`config.mk`:
```
export PLATFORM = ihp-sg13g2
export DESIGN_NAME = decode_stage
export DESIGN_NICKNAME = d
export VERILOG_FILES = /design/src/rtl/decode_stage.sv
export SDC_FILE = /design/constraint.sdc
export NUM_CORES = 1
export LEC_CHECK = 0
export BUFFER_PORTS_ARGS = -buffer_cell sg13g2_buf_2
export CAP_MARGIN = 5
export CORE_MARGIN = 25
export CORE_UTILIZATION = 30
export CTS_BUF_LIST = sg13g2_buf_4
export DETAILED_ROUTE_END_ITERATION = 12
export GPL_ROUTABILITY_DRIVEN = 0
export PLACE_DENSITY = 0.59
export SYNTH_ARGS = -nofsm -noshare
export SYNTH_HDL_FRONTEND = slang
export SYNTH_SLANG_ARGS = --single-unit
```
`constraint.sdc`:
```
create_clock -name i_clk -period 1.8 [get_ports i_clk]
set_input_delay 0.36 -clock i_clk [delete_from_list [all_inputs] [get_ports i_clk]]
set_output_delay 0.36 -clock i_clk [all_outputs]
set_load 0.01 [all_outputs]
```
`src/rtl/decode_stage.sv`:
```
// decode_stage: DEPTH-entry instruction queue feeding an RV32/RV64 decoder with a registered valid/ready output.
// Optional DECODE_STATS_EN adds o_issue_cnt/o_illegal_cnt handshake counters.
module decode_stage #(
  parameter int XLEN  = 32,
  parameter int DEPTH = 4
) (
  input  logic            i_clk,
  input  logic            i_rst_n,
  input  logic            i_flush,
  input  logic            i_valid,
  output logic            o_ready,
  input  logic [31:0]     i_instr,
  input  logic [XLEN-1:0] i_pc,
  output logic            o_valid,
  input  logic            i_ready,
  output logic [XLEN-1:0] o_pc,
  output logic [XLEN-1:0] o_immediate,
  output logic [4:0]      o_opcode,
  output logic [2:0]      o_funct3,
  output logic [6:0]      o_funct7,
  output logic [4:0]      o_rs1,
  output logic [4:0]      o_rs2,
  output logic [4:0]      o_rd,
  output logic [1:0]      o_wb_mux,
  output logic [11:0]     o_ctrl
`ifdef DECODE_STATS_EN
  ,
  output logic [31:0]     o_issue_cnt,
  output logic [31:0]     o_illegal_cnt
`endif
);
  localparam int AW = $clog2(DEPTH);
  localparam int CW = $clog2(DEPTH + 1);
  localparam bit W64 = (XLEN == 64);
  localparam logic [4:0] OP_LOAD = 5'b00000, OP_OPI = 5'b00100, OP_AUIPC = 5'b00101,
    OP_STORE = 5'b01000, OP_OP = 5'b01100, OP_LUI = 5'b01101, OP_BR = 5'b11000,
    OP_JALR = 5'b11001, OP_JAL = 5'b11011, OP_SYS = 5'b11100, OP_OPI32 = 5'b00110,
    OP_OP32 = 5'b01110;

  logic [31:0]     q_instr [DEPTH];
  logic [XLEN-1:0] q_pc    [DEPTH];
  logic [AW-1:0]   rd_ptr, wr_ptr;
  logic [CW-1:0]   count;
  logic            push, load;
  logic [31:0]     ins, imm32;
  logic [4:0]      op;
  logic is_load, is_opi, is_auipc, is_store, is_op, is_lui, is_br, is_jalr, is_jal, is_sys;
  logic is_opi32, is_op32, legal, jump, wb, hz_rs1, hz_rs2;
  logic [XLEN-1:0] d_imm;
  logic [11:0]     d_ctrl;
  logic [1:0]      d_wb_mux;

  assign o_ready = count != CW'(DEPTH);
  assign push    = i_valid && o_ready && !i_flush;
  assign load    = count != '0 && (!o_valid || i_ready);

  always_comb begin
    ins      = q_instr[rd_ptr];
    op       = ins[6:2];
    is_load  = op == OP_LOAD;
    is_opi   = op == OP_OPI;
    is_auipc = op == OP_AUIPC;
    is_store = op == OP_STORE;
    is_op    = op == OP_OP;
    is_lui   = op == OP_LUI;
    is_br    = op == OP_BR;
    is_jalr  = op == OP_JALR;
    is_jal   = op == OP_JAL;
    is_sys   = op == OP_SYS;
    is_opi32 = W64 && op == OP_OPI32;
    is_op32  = W64 && op == OP_OP32;
    legal    = ins[1:0] == 2'b11 && (is_load || is_opi || is_auipc || is_store || is_op ||
               is_lui || is_br || is_jalr || is_jal || is_sys || is_opi32 || is_op32);
    jump     = is_jal || is_jalr;
    wb       = is_load || is_opi || is_auipc || is_op || is_lui || jump || is_opi32 || is_op32;
    hz_rs1   = is_load || is_opi || is_store || is_op || is_br || is_jalr || is_sys || is_opi32 || is_op32;
    hz_rs2   = is_br || is_store || is_op || is_op32;
    imm32    = !legal ? 32'd0 :
               (is_lui || is_auipc) ? {ins[31:12], 12'd0} :
               is_jal ? {{12{ins[31]}}, ins[19:12], ins[20], ins[30:21], 1'b0} :
               is_br ? {{20{ins[31]}}, ins[7], ins[30:25], ins[11:8], 1'b0} :
               is_store ? {{21{ins[31]}}, ins[30:25], ins[11:7]} :
               (is_load || is_opi || is_jalr || is_sys || is_opi32) ? {{21{ins[31]}}, ins[30:20]} : 32'd0;
    d_imm    = XLEN'($signed(imm32));
    d_wb_mux = is_load ? 2'b01 : jump ? 2'b10 : 2'b00;
    d_ctrl   = {!legal, is_sys, hz_rs2, hz_rs1, wb && legal, is_load && legal, is_store && legal,
                is_op || is_opi || is_opi32 || is_op32, !(is_op || is_op32),
                is_auipc || is_jal || is_br, jump && legal, is_br && legal};
  end

  always_ff @(posedge i_clk)
    if (push) begin
      q_instr[wr_ptr] <= i_instr;
      q_pc[wr_ptr]    <= i_pc;
    end

  always_ff @(posedge i_clk)
    if (!i_rst_n) begin
      rd_ptr      <= '0;
      wr_ptr      <= '0;
      count       <= '0;
      o_valid     <= 1'b0;
      o_pc        <= '0;
      o_immediate <= '0;
      o_opcode    <= '0;
      o_funct3    <= '0;
      o_funct7    <= '0;
      o_rs1       <= '0;
      o_rs2       <= '0;
      o_rd        <= '0;
      o_wb_mux    <= '0;
      o_ctrl      <= '0;
    end else if (i_flush) begin
      rd_ptr  <= '0;
      wr_ptr  <= '0;
      count   <= '0;
      o_valid <= 1'b0;
    end else begin
      wr_ptr <= wr_ptr + AW'(push);
      rd_ptr <= rd_ptr + AW'(load);
      count  <= count + CW'(push) - CW'(load);
      if (load) begin
        o_valid     <= 1'b1;
        o_pc        <= q_pc[rd_ptr];
        o_immediate <= d_imm;
        o_opcode    <= op;
        o_funct3    <= ins[14:12];
        o_funct7    <= ins[31:25];
        o_rs1       <= is_lui ? 5'd0 : ins[19:15];
        o_rs2       <= ins[24:20];
        o_rd        <= ins[11:7];
        o_wb_mux    <= d_wb_mux;
        o_ctrl      <= d_ctrl;
      end else if (i_ready) o_valid <= 1'b0;
    end

`ifdef DECODE_STATS_EN
  always_ff @(posedge i_clk)
    if (!i_rst_n) begin
      o_issue_cnt   <= '0;
      o_illegal_cnt <= '0;
    end else if (o_valid && i_ready) begin
      o_issue_cnt   <= o_issue_cnt + 32'd1;
      o_illegal_cnt <= o_illegal_cnt + 32'(o_ctrl[11]);
    end
`endif
endmodule

```
; After elaboration in Yosys (flattened, before gate mapping)
; Memories as Yosys holds them, arrays and structs flattened. A register that Yosys moved wholly into a read port is not among the register bits.
; Index checks and enable logic that the tools add are counted.
; W data, S select, Z words.
[word_totals]
romBits = 0
memories = 2
mem_bits_rw = 256
register_bits = 84
latch_bits = 0
[mem_list]
columns = memory, words, word_bits, read_ports, rd_clocked_by_memory_dff, write_ports, line_no
row1 = q_instr, 4, 32, 1, 1, 1, 40  ; logic [31:0] q_instr [DEPTH];
row2 = q_pc, 4, 32, 1, 1, 1, 41  ; logic [XLEN-1:0] q_pc [DEPTH];
[op_classes]
n_eq_ne = 11
n_reduce_logical = 46
n_shift = 0
n_mux = 14
mul = 0
n_div = 0
magnitude_cmp = 0
n_addsub = 4
bitwise = 2
[ops]
columns = op, count
row1 = $mux W32, 6
row2 = $logic_or A1 B1 Y1, 27
row3 = $eq A5 B5 Y1 const B, 4
row4 = $eq A5 B4 Y1 const B, 3
row5 = $eq A5 B3 Y1 const B, 2
row6 = $logic_and A1 B1 Y1, 9
row7 = $mux W2, 3
row8 = $logic_not A1 Y1, 5
row9 = $logic_not A5 Y1, 1
row10 = $mux W5, 1
row11 = $add A2 B1 Y2, 2
row12 = $mux W1, 4
row13 = $add A3 B1 Y3, 1
row14 = $ne A3 B3 Y1 const B, 1
row15 = $reduce_bool A3 Y1, 1
row16 = $sub A3 B1 Y3, 1
row17 = $eq A2 B2 Y1 const B, 1
row18 = $not A1 Y1, 2
row19 = $reduce_and A2 Y1, 1
row20 = $reduce_bool A2 Y1, 1
row21 = $reduce_or A2 Y1, 1

; Longest topological paths before layout
[depth]
ltp_word = 12
depth_mapped = 11

; Worst setup path before layout
; OpenSTA, ideal clock, no wires.
[synth_path]
kind = register to register
start = reg rd_ptr[0] (netlist name)
end = reg o_immediate[0]
slack_ns = 0.399
setup_ns = 0.126
path_stages_with_launch = 11
arrival_time_ns = 1.275
period_less_slack_ns = 1.401
n_path_buf = 4
required_ns = 1.674
cell_sequence = dfrbpq_1 -> buf_16 -> buf_16 -> mux4_1 -> buf_8 -> nor3_1 -> and2_1 -> buf_4 -> nor2b_1 -> a22oi_1 -> a21oi_1
[synth_lines]
columns = item, line_no
row1 = end signal: assignment, 125  ; o_immediate <= d_imm;
row2 = end: declaration, 17  ; output logic [XLEN-1:0] o_immediate,

==> results.py <==
metrics = {
    "run_status": {
        "run_status": "finished with violations",
        "violations": "fanout limit",
    },
    "floorplanning": {
        "dieWidth_um": 366,
        "start_util_pct": 30.2,
        "dieHeight_um": 366,
        "core_area_um2": 98800,
        "rows": 83,
        "taps": 0,
        "die_area_um2": 134000,
        "io_pins": 179,
    },
    "critical_path": {
        "crit_arrival_ns": 2.06,
        "path_class": "register to register",
        "cp_max_fo": 8,
        "reg2reg_depth": 6,
        "end_kind": "register",
        "cp-start-kind": "register",
        "crit_required_ns": 2.15,
    },
    "clock_network": {
        "cts-htree-levels": 4,
        "cts_buffers": 88,
        "clk_latency_ns": 0.50,
        "cts_sinks": 372,
        "clock_path_buffers": 3,
        "path_clk_slew_ns": 0.05,
        "root_buffer": "buf_4",
        "cts_tree": "done",
    },
    "drt": {
        "first_pass_iters": 4,
        "drc_errors": 0,
        "wl_um": 63500,
        "ant_nets": 0,
        "drtIter0Drc": 413,
        "vias": 10900,
        "routedWlPerCell_um": 31.6,
        "via_per_inst": 5.43,
    },
    "sta": {
        "period_share_pct": 94.5,
        "max_freq_mhz": 588,
        "worst_pin_slew_ns": 0.428,
        "slew-limit-headroom_pct": 82.9,
        "fin_crit_ns": 1.70,
        "hold_viol_final": 0,
        "drv_fanout": 1,
        "fin_hold_ws_ns": 0.0892,
        "fin_ws_ns": 0.0986,
        "finClkSkew_ns": 0.0230,
        "finalSetupViolations": 0,
        "finalSetupTns_ns": 0,
        "slew_violations": 0,
    },
    "grt": {
        "use_metal4_pct": 0.0158,
        "grt_usage_pct": 6.22,
        "grt_max_degree": 17,
        "grt_overflow_total": 0,
        "metal3_usage_pct": 10.8,
        "grt_pass1_wl_um": 93400,
        "top_usage_layer": "Metal2",
        "grt_pass1_vias": 11900,
        "grt_antenna_before_repair": 0,
        "grt_use_metal2_pct": 14.3,
    },
    "pwr": {
        "clockPowerShare_pct": 23.2,
        "combPwrFrac_pct": 8.9,
        "p_leak_uw": 4.04,
        "p_int_uw": 14900,
        "power_density_nw_per_um2": 486,
        "power_uw": 18000,
        "switching_share_pct": 17.4,
        "vdd_drop_max_mv": 8.07,
        "p_seq_share_pct": 67.9,
        "power_switching_uw": 3130,
    },
    "job": {
        "cap_violations": 0,
    },
    "cells_and_area": {
        "layout-drive-gt1-share_pct": 16.6,
        "diodes": 0,
        "syn_to_final_growth_pct": 24.2,
        "final_cell_mix": "dfrbpq_1, tiehi, mux2_1, buf_2, nand2_1",
        "nets": 2032,
        "fillerInstances": 6102,
    },
    "worst_hold_path": {
        "min_path_cells": 2,
        "holdCritPathClass": "primary input to register",
    },
    "synth": {
        "ys_warn_count": 1,
        "synthFlopType": "dfrbpq_1",
        "synth.avg_cell_area_um2": 24.7,
        "synthDistinctLibCells": 35,
        "syn-cell-area_um2": 29900,
        "seq_area_frac_synth_pct": 61.0,
        "synthCells": 1210,
        "ys_ff_latch": 372,
    },
    "placement": {
        "port_buffers": 178,
        "dp_hpwl_um": 49300,
        "post-place-ws_ns": -0.0790,
    },
}
==> cell usage after synthesis (3+ instances only) <==
cell type  number  area (µm²)
nand3b_1        3        38.1
inv_1           9        49.0
mux2_1        256        4640
xnor2_1         4        58.1
nor2b_1         8        72.6
nor3_1          7        63.5
nand4_1         4        43.5
nor2_1         27         196
buf_4           8         116
or2_1           3        27.2
and2_1          4        36.3
a21oi_1       108         980
buf_1          33         240
nand2b_1       12         109
nand2_1       151        1100
a22oi_1        15         163
buf_2          50         454
o21ai_1        35         318
buf_16          3         136
nand3_1        14         127
a221oi_1        3        43.5
mux4_1         62        2360
and3_1          3        38.1
xor2_1          3        43.5
dfrbpq_1      372       18200
==> power groups by stage <==
| stage | registers [µW] | clock network [µW] | logic, µW |
|---|---|---|---|
| finish | 12300 | 4180 | 1610 |
| global route | 12300 | 4680 | 1780 |
| CTS | 12300 | 4290 | 1530 |
| detailed placement | 12400 | 0 | 1520 |
| global placement | 12400 | 0 | 1500 |
| floorplan | 12300 | 0 | 1080 |
==> per-layer routing <==
metal | vias to the layer above | routed length (µm)
Metal5 | - | 0
Metal1 | 5853 | -
Metal4 | 0 | 629
Metal3 | 111 | 30600
Metal2 | 4944 | 32300
==> critical path, cell delays in order (launching register included) <==
cell	delay [ns]
dfrbpq_1	0.19
buf_4	0.14
buf_1	0.26
buf_1	0.41
mux4_1	0.37
a21oi_1	0.11
o21ai_1	0.08
==> state kept, by name (all words and copies together), names as in the netlist, 7 cells and up <==
name	count
o_pc	32
o_funct7	7
q_instr	128
q_pc	128
o_immediate	32
o_ctrl	12
==> metrics by stage <==
stage,area (µm²),instances,utilization (%)
after floorplan,32600,1581,-
after global placement,34500,1814,34.9
after detailed placement,34500,1814,34.9
after CTS,36100,1948,36.6
after global routing,37100,2007,37.5
final,37100,2007,37.5
==> layout make-up <==
cell class	count	area, µm²	share of cell area, %
clock buffer	97	1410	3.80
multi-input combinational	733	10600	28.6
clock inverter	37	218	0.587
tie	372	2700	7.28
sequential	372	18200	49.1
inverter	9	50.8	0.137
timing repair buffer	387	3880	10.5
==> timing repair <==
item | CTS | global route
endpoints found under the hold margin | 0 | 151
hold buffers | 0 | 54
endpoints found under the setup margin | 0 | 26
gates resized for setup | 0 | 3
setup buffers | 0 | 5
==> worst paths after layout <==
kind                                       from  slack (ns)              end
worst min-delay path                 i_instr[5]        0.09    q_instr[2][5]
worst min register to register  o_immediate[19]        0.29  o_immediate[19]
worst max register to register        rd_ptr[0]         0.1  o_immediate[16]
worst max-delay path                  rd_ptr[0]         0.1  o_immediate[16]
==> kinds of logic after synthesis <==
group	count (synthesis)	synth area share, %
DFF	372	61.0
and+or+nand+nor	245	6.60
muxes	318	23.5
other	1	0.0243
AOI/OAI and AO/OA	163	5.13
buffers and inverters	104	3.41
xor gates and xnor gates	7	0.340
Power figures use the tool's default switching activity.
